## src/rtl/loader_pkg.sv

```systemverilog
// Shared types and sizing for the program-RAM loader.
// Sizes follow the processor's TLB output width and instruction word.
package loader_pkg;

  localparam int unsigned ADDR_W = 6;
  localparam int unsigned DATA_W = 16;
  localparam int unsigned DEPTH  = 64;
  localparam int unsigned CSUM_W = 16;
  localparam int unsigned CNT_W  = ADDR_W + 1;

  typedef enum logic [2:0] {
    ST_IDLE,
    ST_LOAD,
    ST_VERIFY,
    ST_START,
    ST_RUN,
    ST_DONE,
    ST_ERROR
  } loader_state_t;

  // One RAM port request: address, write data, write enable.
  typedef struct packed {
    logic [ADDR_W-1:0] addr;
    logic [DATA_W-1:0] din;
    logic              w;
  } ram_req_t;

endpackage

```

## src/rtl/ram_loader_if.sv

```systemverilog
// Host word stream into the loader (valid/ready with end-of-image marker).
interface ram_loader_if;
  import loader_pkg::*;

  logic              in_valid;
  logic [DATA_W-1:0] in_data;
  logic              in_last;
  logic              in_ready;

  modport master (output in_valid, in_data, in_last, input in_ready);
  modport slave  (input in_valid, in_data, in_last, output in_ready);

endinterface

```

## src/rtl/loader_bus_mux.sv

```systemverilog
// RAM port select: loader or processor, chosen by a registered grant bit.
module loader_bus_mux
  import loader_pkg::*;
(
  input  logic     grant,
  input  ram_req_t ld_req,
  input  ram_req_t proc_req,
  output ram_req_t ram_req_c
);

  always_comb begin
    ram_req_c = ld_req;
    if (grant) begin
      ram_req_c = proc_req;
    end
  end

endmodule

```

## src/rtl/ram_loader.sv

```systemverilog
// Fills program RAM from a host stream, verifies it by checksum readback,
// then releases the processor and hands it the RAM port.
module ram_loader
  import loader_pkg::*;
(
  input  logic              clock,
  input  logic              reset,
  input  logic              start,
  ram_loader_if.slave       host,
  input  logic [ADDR_W-1:0] proc_addr,
  input  logic [DATA_W-1:0] proc_din,
  input  logic              proc_w,
  input  logic              proc_done,
  output logic [ADDR_W-1:0] ram_addr,
  output logic [DATA_W-1:0] ram_din,
  output logic              ram_w,
  input  logic [DATA_W-1:0] ram_q,
  output logic              proc_resetN,
  output logic              proc_run,
  output logic [CNT_W-1:0]  word_count,
  output logic              busy,
  output logic              load_err,
  output logic              run_done
);

  loader_state_t     state, state_d;
  logic [ADDR_W-1:0] ptr;
  logic [CNT_W-1:0]  rptr;
  logic [CSUM_W-1:0] wsum, rsum;
  logic              ready_q, grant, sample_v;
  logic              xfer_c, issue_c, start_c;
  ram_req_t          ld_req, proc_req, ram_req_c;

  assign host.in_ready = ready_q;
  assign xfer_c  = host.in_valid && ready_q;
  assign issue_c = (state == ST_VERIFY) && (rptr < word_count);
  assign start_c = (state_d == ST_LOAD) && (state != ST_LOAD);

  // Next-state logic
  always_comb begin
    state_d = state;
    unique case (state)
      ST_IDLE, ST_DONE, ST_ERROR: if (start) state_d = ST_LOAD;
      ST_LOAD: begin
        if (xfer_c && (host.in_last || ptr == ADDR_W'(DEPTH - 1))) begin
          state_d = ST_VERIFY;
        end
      end
      // Readback ends one cycle after the last sample lands in rsum
      ST_VERIFY: begin
        if (rptr == word_count + CNT_W'(1)) begin
          state_d = (rsum == wsum) ? ST_START : ST_ERROR;
        end
      end
      ST_START: state_d = ST_RUN;
      ST_RUN:   if (proc_done) state_d = ST_DONE;
      default:  state_d = ST_IDLE;
    endcase
  end

  // Loader-side RAM request: writes in LOAD, reads in VERIFY, idle otherwise
  always_comb begin
    ld_req = '0;
    if (state == ST_LOAD) begin
      ld_req.addr = ptr;
      ld_req.din  = host.in_data;
      ld_req.w    = xfer_c;
    end else if (state == ST_VERIFY) begin
      ld_req.addr = rptr[ADDR_W-1:0];
    end
  end

  always_comb begin
    proc_req      = '0;
    proc_req.addr = proc_addr;
    proc_req.din  = proc_din;
    proc_req.w    = proc_w;
  end

  loader_bus_mux u_mux (
    .grant     (grant),
    .ld_req    (ld_req),
    .proc_req  (proc_req),
    .ram_req_c (ram_req_c)
  );

  assign ram_addr = ram_req_c.addr;
  assign ram_din  = ram_req_c.din;
  assign ram_w    = ram_req_c.w;

  // Status outputs are registered from the next state so they align with state
  always_ff @(posedge clock) begin
    if (reset) begin
      state       <= ST_IDLE;
      ptr         <= '0;
      rptr        <= '0;
      word_count  <= '0;
      wsum        <= '0;
      rsum        <= '0;
      sample_v    <= 1'b0;
      ready_q     <= 1'b0;
      grant       <= 1'b0;
      busy        <= 1'b0;
      proc_resetN <= 1'b0;
      proc_run    <= 1'b0;
      load_err    <= 1'b0;
      run_done    <= 1'b0;
    end else begin
      state       <= state_d;
      ready_q     <= (state_d == ST_LOAD);
      busy        <= (state_d inside {ST_LOAD, ST_VERIFY, ST_START});
      grant       <= (state_d inside {ST_RUN, ST_DONE});
      proc_resetN <= (state_d inside {ST_RUN, ST_DONE});
      proc_run    <= (state_d == ST_RUN) && (state != ST_RUN);
      sample_v    <= issue_c;
      if (start_c) begin
        ptr        <= '0;
        rptr       <= '0;
        word_count <= '0;
        wsum       <= '0;
        rsum       <= '0;
        load_err   <= 1'b0;
        run_done   <= 1'b0;
      end
      if (xfer_c) begin
        ptr        <= ptr + ADDR_W'(1);
        word_count <= word_count + CNT_W'(1);
        wsum       <= wsum + CSUM_W'(host.in_data);
      end
      if (state == ST_VERIFY) begin
        rptr <= rptr + CNT_W'(1);
        if (sample_v) rsum <= rsum + CSUM_W'(ram_q);
      end
      if (state == ST_VERIFY && state_d == ST_ERROR) load_err <= 1'b1;
      if (state == ST_RUN && state_d == ST_DONE) run_done <= 1'b1;
    end
  end

endmodule

```

## src/flat_wrapper.sv

```systemverilog
// flat-port wrapper written by rule: the top's interface ports become plain ports
module ram_loader_flat import loader_pkg::*;
  (clock, reset, start, proc_addr, proc_din, proc_w, proc_done, ram_addr, ram_din, ram_w, ram_q, proc_resetN, proc_run, word_count, busy, load_err, run_done, host_in_valid, host_in_data, host_in_last, host_in_ready);
  ram_loader_if host_i ();
  input  logic clock;
  input  logic reset;
  input  logic start;
  input  logic [ADDR_W-1:0] proc_addr;
  input  logic [DATA_W-1:0] proc_din;
  input  logic proc_w;
  input  logic proc_done;
  output logic [ADDR_W-1:0] ram_addr;
  output logic [DATA_W-1:0] ram_din;
  output logic ram_w;
  input  logic [DATA_W-1:0] ram_q;
  output logic proc_resetN;
  output logic proc_run;
  output logic [CNT_W-1:0] word_count;
  output logic busy;
  output logic load_err;
  output logic run_done;
  input wire logic [$bits(host_i.in_valid)-1:0] host_in_valid;
  input wire logic [$bits(host_i.in_data)-1:0] host_in_data;
  input wire logic [$bits(host_i.in_last)-1:0] host_in_last;
  output wire logic [$bits(host_i.in_ready)-1:0] host_in_ready;
  assign host_i.in_valid = host_in_valid;
  assign host_i.in_data = host_in_data;
  assign host_i.in_last = host_in_last;
  assign host_in_ready = host_i.in_ready;
  ram_loader u_core (.clock(clock), .reset(reset), .start(start), .host(host_i), .proc_addr(proc_addr), .proc_din(proc_din), .proc_w(proc_w), .proc_done(proc_done), .ram_addr(ram_addr), .ram_din(ram_din), .ram_w(ram_w), .ram_q(ram_q), .proc_resetN(proc_resetN), .proc_run(proc_run), .word_count(word_count), .busy(busy), .load_err(load_err), .run_done(run_done));
endmodule
```

## config.mk

```make
export PLATFORM = asap7
export DESIGN_NAME = ram_loader_flat
export DESIGN_NICKNAME = d
export VERILOG_FILES = /design/src/rtl/loader_pkg.sv /design/src/rtl/ram_loader_if.sv /design/src/rtl/loader_bus_mux.sv /design/src/rtl/ram_loader.sv /design/src/flat_wrapper.sv
export SDC_FILE = /design/constraint.sdc
export NUM_CORES = 1
export LEC_CHECK = 0
export ABC_AREA = 1
export BUFFER_PORTS_ARGS = -buffer_cell BUFx4_ASAP7_75t_R
export CORE_ASPECT_RATIO = 0.6
export CORE_MARGIN = 2
export CORE_UTILIZATION = 35
export CORNER = BC
export CTS_CLUSTER_DIAMETER = 50
export DETAILED_ROUTE_END_ITERATION = 10
export PLACE_DENSITY_LB_ADDON = 0.05
export SLEW_MARGIN = 5
export SYNTH_ARGS = -nofsm -noshare
export SYNTH_HDL_FRONTEND = slang
export SYNTH_SLANG_ARGS = --single-unit
export TNS_END_PERCENT = 30
```

## constraint.sdc

```tcl
# times in ps, capacitances in fF
create_clock -name clock -period 500 [get_ports clock]
set_input_delay 50 -clock clock [delete_from_list [all_inputs] [get_ports clock]]
set_output_delay 50 -clock clock [all_outputs]
set_load 1 [all_outputs]
```

=== Yosys cells after proc, flatten, opt, wreduce, memory -nomap -nowiden ===
Index checks and enable logic that the tools add are counted.

* Register bits after elaboration: 62
* Latch bits: 0
* RAM bits: 0
* ROM bits: 0
* Output and inout bits: 36
* Memories: 0

* Add/subtract/negate cells: 5
* Multiply operators: 0
* Div/mod/pow operators: 0
* Order comparisons: 1
* Equal/unequal tests: 17
* Shifts and indexed selects: 0
* Multiplexer cells: 23
* Bitwise operators: 0
* Reductions and logical operators: 16

{| class="wikitable"
|+ Operators by type and width
! kind !! number
|-
| two-way mux 16 bit || 5
|-
| adder 16 bit || 2
|-
| two-way mux 6 bit || 4
|-
| two-way mux 23 bit || 1
|-
| two-way mux 7 bit || 3
|-
| == test 3 bit, second input constant || 6
|-
| two-way mux 17 bit || 1
|-
| == test 16 bit || 1
|-
| two-way mux 3 bit || 5
|-
| case mux 3 bit (5 select lines) || 1
|-
| adder 7 x 1 -> 7 bit, second input constant || 2
|-
| == test 3 x 2 -> 1 bit, second input constant || 4
|-
| nonzero test 2 bit || 5
|-
| == test 7 bit || 1
|-
| logical AND 1 bit || 7
|-
| < comparator 7 bit || 1
|-
| adder 6 x 1 -> 6 bit, second input constant || 1
|-
| == test 3 x 1 -> 1 bit, second input constant || 2
|-
| == test 6 bit, second input constant || 1
|-
| logical NOT 3 bit || 1
|-
| two-way mux 1 bit || 3
|-
| inequality test 3 x 1 -> 1 bit, second input constant || 1
|-
| inequality test 3 bit, second input constant || 1
|-
| nonzero test 3 bit || 1
|-
| 2 further kinds || 2
|}

=== Logic depth before layout (Yosys ltp) ===
Gate-level depths: netlist (run 1).

* Depth in word-level cells: 10
* Depth in mapped cells: 15
* Gate-level depth less buffers: 14

=== By module ===
From an unflattened synthesis (run 1), not the netlist that was laid out.

* Cells, all modules: 735
* Area, all modules: 85.074 um^2

{| class="wikitable"
|+ Modules (own cells, without submodules)
! module !! times used !! cells an instance !! area each (um^2) !! sequential area each (um^2)
|-
| ram_loader || 1 || 660 || 75.481 || 18.079
|-
| loader_bus_mux || 1 || 75 || 9.594 || 0.000
|}

=== Worst setup path before layout (run 1) ===
OpenSTA, ideal clock, no wires.

* Path kind: register to register
* From: reg u_core.word_count[3]
* To: reg u_core.rptr[5]
* Library setup time: 15.3 ps
* Data arrival time: 253.9 ps
* Required time: 484.7 ps
* Setup slack: 230.8 ps
* Cell stages (with the launch flop): 14
* Cell sequence: DFFHQNx1 > INVx2 > NAND3x2 > NOR2x2 > NAND2x2 > NOR2x1 > OAI21x1 > NAND2x1 > NOR2x1 > AOI21x1 > NAND3x2 > BUFx6f > NAND3x1 > AOI21x1

* Cells in the longest elaborated chain, start to end: 7

{| class="wikitable"
|+ RTL lines
! element !! RTL line !! text
|-
| start, declared || ram_loader.sv:20 || <nowiki>output logic [CNT_W-1:0] word_count,</nowiki>
|-
| start signal, assigned || ram_loader.sv:127 || <nowiki>word_count <= word_count + CNT_W'(1);</nowiki>
|-
| adder 7 x 1 -> 7 bit || ram_loader.sv:51 || <nowiki>if (rptr == word_count + CNT_W'(1)) begin</nowiki>
|-
| == test 7 bit || ram_loader.sv:51 ||
|-
| two-way mux 3 bit || ram_loader.sv:51 ||
|-
| case mux 3 bit (5 select lines) || ram_loader.sv:42 || <nowiki>unique case (state)</nowiki>
|-
| == test 3 x 1 -> 1 bit || ram_loader.sv:37 || <nowiki>assign start_c = (state_d == ST_LOAD) && (state != ST_LOAD);</nowiki>
|-
| logical AND 1 bit || ram_loader.sv:37 ||
|-
| nonzero test 2 bit (no source line) || -- ||
|-
| end signal, assigned || ram_loader.sv:131 || <nowiki>rptr <= rptr + CNT_W'(1);</nowiki>
|-
| end, declared || ram_loader.sv:28 || <nowiki>logic [CNT_W-1:0] rptr;</nowiki>
|}

No other way between the ends.
A chain may end at the register's enable or synchronous reset.

=== Worst setup path after layout (run 1) ===
* From: reg u_core.word_count[0]
* To: reg u_core.wsum[9]

* Cells in the longest elaborated chain, start to end: 7

{| class="wikitable"
|+ RTL lines
! element !! RTL line !! text
|-
| adder 7 x 1 -> 7 bit || ram_loader.sv:51 ||
|-
| == test 7 bit || ram_loader.sv:51 ||
|-
| two-way mux 3 bit || ram_loader.sv:51 ||
|-
| case mux 3 bit (5 select lines) || ram_loader.sv:42 ||
|-
| == test 3 x 1 -> 1 bit || ram_loader.sv:37 ||
|-
| logical AND 1 bit || ram_loader.sv:37 ||
|-
| nonzero test 2 bit (no source line) || -- ||
|-
| end signal, assigned || ram_loader.sv:128 || <nowiki>wsum <= wsum + CSUM_W'(host.in_data);</nowiki>
|-
| end, declared || ram_loader.sv:29 || <nowiki>logic [CSUM_W-1:0] wsum, rsum;</nowiki>
|}

No other way between the ends.

==> results.md, run 1 <==
- Setup TNS: 0 ps
- Share of post-route cells with drive strength above 1: 0.259
- Placer Congestion: 0.562
- Top post-synthesis cells by count: INVx1 (129), AOI21x1 (83), AO21x1 (71)
- Worst-Skew Late Latency: 48 ps
- DRC errors left: 0
- Share of the synthesized area in the top cell type: 0.207
- Synth cell types: 37
- Max frequency: 2640 MHz
- DP Cell Count: 923
- Fillers: 1248
- Syn-to-layout area delta: 14.2%
- Total power draw: 0.000597 W
- Row Count: 44
- Setup-failing EPs final: 0
- IO Count: 97
- CP startpoint kind: register
- Finished Layout Cells: 939
- CP max stage cell: DFFHQNx1
- Arrival @ worst endpoint: 413 ps
- GRT overflow: 0
- Cell with the most instances after synthesis: INVx1
- Worst setup margin: 121 ps
- Yosys warnings: 1
- Post-detailed-route count of antenna-violating nets: 0
- Max cap viols: 0
- Relative slew slack: 0.434
- Synthesized net count: 830
- Average wire per standard cell: 2.35 um
- Worst-Margin Slew: 181 ps
- Critical path buffer and inverter count: 1
- Vias in the first global route: 6081
- TritonCTS Sinks: 62
- Synth area leader: DFFHQNx1
- Fin crit share: 0.758
- First DRT Iteration DRCs: 128
- First-pass GRT wire length: 3390 um
- WHS: 24.9 ps
- Post-CTS sizing: 0
- CP Max Fanout: 19
- IO buf count: 96
- CORE AREA: 241 sq um
- Total GRT Usage: 0.0679
- Fin crit period: 379 ps
- Largest family of logic cells by synthesized area: simple AND/OR/NAND/NOR gates
- N_diodes: 0
- Post-CTS Setup Inserts: 0
- Crit. End Element: register
- Die ar.: 396 sq um
- TritonCTS clock tree: built
- Chip height: 16.2 um
- Dpl ws: 130 ps
- Pin count of the biggest net entering global routing: 58
- Via Count: 6640
- Sequential area share after synthesis: 0.207
- CTS max path bufs: 2
- Area fraction in compound gates after synthesis: 0.285
- Crit-path cells: NOR2x2 > NAND3x2 > NOR2x2 > NAND2x2 > NOR2x1 > OAI21x1 > NAND2x1 > NOR2x1 > AOI21x1 > NAND3x2 > BUFx3 > NAND3x1 > AOI21x1
- RSZ-0062 raised after global routing: false
- Final wirelength: 2210 um
- Die X: 24.4 um
- Avg Inst Size Synth: 0.114 sq um
- Initial Utilization: 0.362
- Layout Skew: 3.66 ps
- XOR/XNOR share of the synthesized area: 0.0717
- Avg Vias per Cell: 7.07
- Synthesized instance count: 765
- Outcome: finished, final reports clean
- Flop and latch count out of synthesis: 62
- Asr flop ratio synth: 0
- Num CTS Buffers: 9
- Mapped Area: 87.2 sq um
- Worst path top cell family by delay: simple AND/OR/NAND/NOR gates
- NumNets Final: 911
- Ys flop type: DFFHQNx1
- Max stage delay on crit path: 71 ps
- Slew Limit Fails: 0
- Final hold violation count: 0
- Largest cells by area after synthesis: DFFHQNx1 (21%), AOI21x1 (11%), NAND3x1 (10%), AO21x1 (7.1%), OAI21x1 (7.1%)
- CTS Root Buffer Type: BUFx4
- H-tree Lvls: 3
- Pleak: 67.8 nW
- HPWL after DPL: 1770 um
- VDD IR max: 0.00225 V
- Pre-Repair DR Iteration Count: 4
- Req. time, crit path: 534 ps
- CTS clk-pin slew, worst paths: 17 ps
- Adder-cell share of the synthesized area: 0.0184
- CP Class: register to register
- Power density cells: 6000 nW/um^2
- Hold-fix buffers, CTS: 0
- Simple-gate share of the synthesized area: 0.317
- Worst hold path class: primary input to register
[kinds of logic after synthesis]
kind of cell	count (synthesis)
and+or+nand+nor	258
buffers and inverters	166
adders and majority gates	10
xor gates and xnor gates	39
DFF	62
AOI/OAI and AO/OA	230
[area by class of cell]
class,count,area [sq um],share of cell area
multi-input combinational,537,60.4,0.606
clock buffer,16,2.32,0.0233
inverter,134,5.95,0.0597
sequential,62,18.1,0.182
tap,88,2.57,0.0258
timing repair buffer,102,10.3,0.104
[where the power goes]
group | switching, W | total [W] | internal [W] | leakage, nW
sequential | 0.0000102 | 0.000206 | 0.000196 | 10.2
clock | 0.0000737 | 0.000193 | 0.000119 | 2.00
combinational | 0.000115 | 0.000198 | 0.0000830 | 55.6
total | 0.000199 | 0.000597 | 0.000398 | 67.8
[cells in the final DEF, fill, tap and decap left out, types with 2 or more instances in the layout]
cell type | Yosys | layout
BUFx12 | 0 | 3
AO22x1 | 3 | 3
NOR2x1 | 56 | 56
INVx2 | 4 | 4
AO32x1 | 5 | 5
OA211x2 | 2 | 2
NOR2x2 | 2 | 2
OR2x2 | 3 | 3
MAJx2 | 6 | 6
NAND3x1 | 56 | 56
AND2x2 | 32 | 32
OR4x1 | 10 | 10
AOI21x1 | 83 | 83
BUFx4 | 1 | 105
XNOR2x2 | 29 | 29
OAI21x1 | 53 | 53
BUFx2 | 21 | 2
FAx1 | 4 | 4
INVx1 | 129 | 129
XOR2x2 | 10 | 10
AND4x1 | 3 | 3
NAND2x1 | 57 | 57
AOI211x1 | 2 | 2
DFFHQNx1 | 62 | 62
AND3x1 | 33 | 33
NAND3x2 | 2 | 2
AOI22x1 | 2 | 2
AO21x1 | 71 | 71
BUFx3 | 3 | 6
OA21x2 | 9 | 9
[through the flow]
stage	instance area (sq um)	util
2_1_floorplan	87.2	-
3_3_place_gp	97.3	0.403
3_5_place_dp	97.3	0.403
4_1_cts	99.6	0.413
5_1_grt	99.6	0.413
6_report	99.6	0.413
[path summary, 6_finish.rpt]
| path | slack (ps) | cells past startpoint | to | from |
|---|---|---|---|---|
| setup / recovery | 121 | 13 | u_core.wsum[9] | u_core.word_count[0] |
| hold / removal | 25 | 3 | u_core.wsum[0] | host_in_data[0] |
| setup reg to reg | 121 | 13 | u_core.wsum[9] | u_core.word_count[0] |
| hold reg to reg | 49 | 3 | u_core.load_err | u_core.load_err |
[tightest hold or removal path, stage by stage]
cell     delay (ps)
BUFx4            18
OAI21x1          10
AOI21x1           7
[registers in the layout, summed over array words and instances (netlist names), 3 cells and up]
name and flops:
u_core.state 3, u_core.word_count 7, u_core.rptr 7, u_core.ptr 6
u_core.wsum 16, u_core.rsum 16
[per-layer routing]
| layer | GRT usage | vias to the layer above | routed length [um] |
|---|---|---|---|
| M6 | 0 | 0 | 0 |
| M3 | 0.107 | 303 | 860 |
| M2 | 0.186 | 3610 | 1080 |
| M5 | 0.0171 | 0 | 84 |
| M1 | - | 2660 | - |
| M7 | 0 | - | 0 |
| M4 | 0.0233 | 67 | 180 |
(Power assumes the default switching activity.)
==> inputs of run 2 (changes only) <==
==> constraint.sdc (replaced) <==
# times in ps, capacitances in fF
create_clock -name clock -period 305 [get_ports clock]
set_input_delay 30.5 -clock clock [delete_from_list [all_inputs] [get_ports clock]]
set_output_delay 30.5 -clock clock [all_outputs]
set_load 1 [all_outputs]
==> results.md, run 2 (synthesis results as in run 1) <==
- HPWL after DPL: 1830 um (+3.6%)
- DRC errors left: 0 (unchanged)
- Pin count of the biggest net entering global routing: 37 (-36%)
- Fin crit period: 296 ps (-83.0 ps)
- Initial Utilization: 0.362 (unchanged)
- CP startpoint kind: register
- Fin crit share: 0.970 (+0.212)
- First DRT Iteration DRCs: 127 (-0.78%)
- IO buf count: 96 (unchanged)
- Crit-path cells: NOR2x2 > NAND3x2 > NOR2x2 > BUFx6f > OAI21x1 > NAND2x1 > NOR2x1 > NAND2x1 > NOR2x1 > AOI21x1 > NAND3x2 > BUFx6f > BUFx12f > NAND3x1 > AOI21x1
- Via Count: 6892 (+3.8%)
- CP Max Fanout: 13 (-6)
- N_diodes: 0 (unchanged)
- Worst-Skew Late Latency: 48 ps (about the same)
- CTS clk-pin slew, worst paths: 16 ps (about the same)
- Routed M3 length: 883 um (+2.7%)
- Syn-to-layout area delta: 17.9%
- Setup-failing EPs final: 0 (unchanged)
- Average wire per standard cell: 2.34 um (-0.42%)
- Num CTS Buffers: 9 (unchanged)
- Commonest non-fill, non-tap cell in the layout: INVx1
- Worst-Margin Slew: 131 ps (-50.3 ps)
- Share of post-route cells with drive strength above 1: 0.288 (+0.0299)
- Slew Limit Fails: 0 (unchanged)
- Multi-input combinational cell area: 60.4 sq um (unchanged)
- CP Class: register to register
- Placer Congestion: 0.549 (-2.3%)
- Most frequent cells in the layout: INVx1 (129), BUFx4 (106), AOI21x1 (83)
- H-tree Lvls: 3 (unchanged)
- Post-layout util: 0.427 (+0.0137)
- Fillers: 1299 (+4.1%)
- Outcome: finished, final reports clean
- Top flop regs: u_core.rsum (16), u_core.wsum (16)
- Avg Vias per Cell: 7.09 (+0.27%)
- M4 WL post-DR: 143 um (-21%)
- Final hold violation count: 0 (unchanged)
- TritonCTS clock tree: built
- Crit. End Element: register
- Vias in the first global route: 6235 (+2.5%)
- CTS max path bufs: 2 (unchanged)
- TritonCTS Sinks: 62 (unchanged)
- Row Count: 44 (unchanged)
- First-pass GRT wire length: 3470 um (+2.3%)
- Total power draw: 0.000954 W (+60%)
- Setup TNS: 0 ps (unchanged)
- NumNets Final: 946 (+3.8%)
- VDD IR max: 0.00259 V (+15%)
- Pre-Repair DR Iteration Count: 3 (-1)
- GRT overflow: 0 (unchanged)
- Max stage delay on crit path: 57 ps (-14 ps)
- Hold-fix buffers, CTS: 0 (unchanged)
- Worst hold path class: primary input to register
- Die X: 24.4 um (unchanged)
- Die ar.: 396 sq um (unchanged)
- Power density cells: 9270 nW/um^2 (+55%)
- Post-detailed-route count of antenna-violating nets: 0 (unchanged)
- Total GRT Usage: 0.0693 (+0.00143)
- Final wirelength: 2280 um (+3.1%)
- Relative slew slack: 0.591 (+0.157)
- Max frequency: 3380 MHz (+28%)
- Arrival @ worst endpoint: 332 ps (-81 ps)
- WL M2: 1150 um (+6.5%)
- CTS Root Buffer Type: BUFx4
- Layout Skew: 3.28 ps (-0.383 ps)
- Pleak: 72.4 nW (+6.9%)
- CORE AREA: 241 sq um (unchanged)
- Max cap viols: 0 (unchanged)
- Register area: 18.1 sq um (+0.16%)
- Chip height: 16.2 um (unchanged)
- Req. time, crit path: 341 ps (-193 ps)
- CP max stage cell: DFFHQNx2
- IO Count: 97 (unchanged)
## run 2: path summary, 6_finish.rpt
path / start / to / slack, ps / depth (start not counted)
min: host_in_data[0] / u_core.wsum[0] / 4 / 3
max: u_core.word_count[0] / u_core.wsum[9] / 9 / 15
min reg2reg: u_core.load_err / u_core.load_err / 49 / 3
max reg2reg: u_core.word_count[0] / u_core.wsum[9] / 9 / 15
## run 2: metrics by stage
stage / instances / hold WS, ps / instance area [sq um] / setup WS, ps
2_1_floorplan: 765 / 34.8 / 87.2 / 35.8
3_3_place_gp: 943 / 49.8 / 99.4 / 0.490
3_5_place_dp: 943 / 49.9 / 99.4 / -2.37
4_1_cts: 957 / 2.42 / 101 / 0.920
5_1_grt: 972 / 2.02 / 103 / -0.963
6_report: 972 / 4.39 / 103 / 9.10
## run 2: layout make-up
| type | instances | area share |
|---|---|---|
| timing repair buffer | 137 | 0.139 |
| clock buffer | 14 | 0.0160 |
| inverter | 134 | 0.0578 |
| multi-input combinational | 537 | 0.587 |
| sequential | 62 | 0.176 |
| tap | 88 | 0.0249 |
## run 2: where the power goes
part           switching [W]  internal, W  total (W)
Combinational       0.000202     0.000170   0.000372
Sequential         0.0000152     0.000322   0.000337
Clock               0.000115     0.000130   0.000245
## run 2: repair_timing
action	CTS	global route
endpoints found under the setup margin	34	47
cloned	0	1
resized for setup	1	10
pin swaps	0	11
setup buffers	0	14
## run 2: metal layers
| layer | share of wire | GRT usage |
|---|---|---|
| M4 | 0.063 | 0.0194 |
| M7 | 0 | 0 |
| M6 | 0 | 0 |
| M3 | 0.39 | 0.109 |
| M5 | 0.042 | 0.0196 |
| M2 | 0.51 | 0.192 |
## run 2: critical path: cells and delay by family, from the launching register on
family | cells | cell delay, ps
AOI/OAI and AO/OA | 3 | 35
buffers and inverters | 3 | 51
DFF | 1 | 57
and+or+nand+nor | 9 | 129
==> inputs of run 3 (changes only) <==
--- a/config.mk
+++ b/config.mk
@@ -9,7 +9,7 @@
 export BUFFER_PORTS_ARGS = -buffer_cell BUFx4_ASAP7_75t_R
 export CORE_ASPECT_RATIO = 0.6
 export CORE_MARGIN = 2
-export CORE_UTILIZATION = 35
+export CORE_UTILIZATION = 44
 export CORNER = BC
 export CTS_CLUSTER_DIAMETER = 50
 export DETAILED_ROUTE_END_ITERATION = 10
==> results.md, run 3 (synthesis results as in run 1) <==
- Outcome: finished, final reports clean
- Commonest non-fill, non-tap cell in the layout: INVx1
- Total GRT Usage: 0.0771 (+0.00777)
- VDD IR max: 0.00328 V (+27%)
- CP Class: register to register
- M4 Track Usage GR: 0.0268 (+0.00740)
- Pin count of the biggest net entering global routing: 41 (+11%)
- TritonCTS clock tree: built
- GRT overflow: 0 (unchanged)
- RSZ-0062 raised after global routing: false
- Worst-Margin Slew: 140 ps (+9.41 ps)
- First-pass GRT wire length: 3270 um (-5.6%)
- CTS Root Buffer Type: BUFx4
- NumNets Final: 924 (-2.3%)
- Pleak: 70.6 nW (-2.6%)
- Max stage delay on crit path: 38 ps (-19 ps)
- Final hold violation count: 0 (unchanged)
- Max cap viols: 0 (unchanged)
- CTS max path bufs: 2 (unchanged)
- Placed Instance Area: 98.4 sq um (-1.0%)
- Initial Utilization: 0.458 (+0.0963)
- HPWL after DPL: 1710 um (-6.4%)
- DRC errors left: 0 (unchanged)
- Worst path top cell family by delay: simple AND/OR/NAND/NOR gates
- Slew Limit Fails: 0 (unchanged)
- Post-route cell area: 101 sq um (-1.5%)
- CTS clk-pin slew, worst paths: 19 ps (+3 ps)
- Relative slew slack: 0.561 (-0.0294)
- Avg Vias per Cell: 7.17 (+1.2%)
- CORE AREA: 190 sq um (-21%)
- H-tree Lvls: 3 (unchanged)
- N_diodes: 0 (unchanged)
- CP startpoint kind: register
- Worst hold path class: primary input to register
- Hold Startpoint: host_in_data[0]
- IO Count: 97 (unchanged)
- Total power draw: 0.00107 W (+12%)
- CP Max Fanout: 20 (+7)
- Via Count: 6758 (-1.9%)
- Critical path buffer and inverter count: 2 (-1)
- Vias in the first global route: 6175 (-0.96%)
- Worst-Skew Late Latency: 49 ps (about the same)
- IO buf count: 96 (unchanged)
- Crit-path cells: BUFx3 > NOR2x2 > NAND3x2 > NOR2x2 > NAND2x2 > NOR2x1 > OAI21x1 > NAND2x1 > NOR2x1 > AOI21x1 > NAND3x2 > BUFx6f > NAND3x1 > AOI21x1
- Num CTS Buffers: 9 (unchanged)
- Layout Skew: 3.72 ps (+0.442 ps)
- Worst R2R Start: u_core.word_count[1]
- Setup TNS: 0 ps (unchanged)
- Crit. End Element: register
- Setup crit start: u_core.word_count[1]
- Average wire per standard cell: 2.26 um (-3.7%)
- Row Count: 39 (-11%)
- Setup-failing EPs final: 0 (unchanged)
- Fin crit share: 0.961 (-0.00890)
- Grt M3 use: 0.128 (+0.0195)
- Die X: 22.2 um (-9.0%)
- Fillers: 1028 (-21%)
- Top flop regs: u_core.rsum (16), u_core.wsum (16)
- Fin crit period: 293 ps (-2.71 ps)
- Most frequent cells in the layout: INVx1 (129), BUFx4 (105), AOI21x1 (83)
- Arrival @ worst endpoint: 329 ps (-3 ps)
- Final wirelength: 2130 um (-6.6%)
- Placer Congestion: 0.570 (+3.8%)
- Syn-to-layout area delta: 16.2%
- Req. time, crit path: 340 ps (about the same)
- Power density cells: 10500 nW/um^2 (+14%)
- First DRT Iteration DRCs: 133 (+4.7%)
- CP max stage cell: DFFHQNx1
- Gr busiest metal: M2
- Share of post-route cells with drive strength above 1: 0.271 (-0.0176)
- Pre-Repair DR Iteration Count: 6 (+3)
- Post-detailed-route count of antenna-violating nets: 0 (unchanged)
- Chip height: 14.9 um (-8.1%)
- Die ar.: 331 sq um (-16%)
- TritonCTS Sinks: 62 (unchanged)
- M2 usage: 0.206 (+0.0145)
- Max frequency: 3410 MHz (+0.93%)
-- run 3: cell types whose count changed in the layout (fill, tap and decap cells not counted), sizes merged --
cell	delta
INV	+2
BUF	-22
-- run 3: layout make-up --
cell class              instances  area (sq um)  area share
inverters                     134          5.95      0.0587
clock buffers                  14          2.78      0.0275
repair buffers                115          11.7       0.116
clock inverters                 2         0.204     0.00201
multi-input cells             537          60.4       0.595
flip-flops and latches         62          18.1       0.178
well taps                      78          2.27      0.0224
-- run 3: final timing paths --
check / endpoint / slack (ps) / cells after the start
max reg2reg: u_core.wsum[8] / 12 / 14
min reg2reg: u_core.rsum[0] / 49 / 2
min: u_core.wsum[0] / 6 / 3
max: u_core.wsum[8] / 12 / 14
-- run 3: what timing repair did --
action	CTS	global route
setup buffers	0	0
hold buffers	0	0
resized for setup	0	2
endpoints found under the setup margin	0	25
-- run 3: power by group --
| part | internal (W) | leakage (nW) | switching [W] |
|---|---|---|---|
| clock | 0.000257 | 2.76 | 0.000140 |
| combinational | 0.000143 | 57.6 | 0.000193 |
| sequential | 0.000320 | 10.2 | 0.0000145 |
| total | 0.000720 | 70.6 | 0.000347 |
-- run 3: layer usage --
layer	vias to the layer above	share of wire	routed length (um)
M1	2687	-	-
M2	3631	0.48	1020
M3	363	0.40	856
M4	77	0.084	179
M5	0	0.031	65
M6	0	0	0
M7	-	0	0
-- run 3: metrics by stage --
step	std cells	setup slack (ps)	hold slack, ps	util
after floorplan	765	35.8	34.8	-
after global placement	926	11.2	48.7	0.516
after detailed placement	926	5.09	49.4	0.516
after CTS	942	7.34	3.42	0.532
after global routing	942	0.630	2.95	0.532
final	942	11.8	5.54	0.532
-- run 3: tightest hold or removal path, cell delays in order --
cell,delay [ps]
BUFx4,18
OAI21x1,10
AOI21x1,6
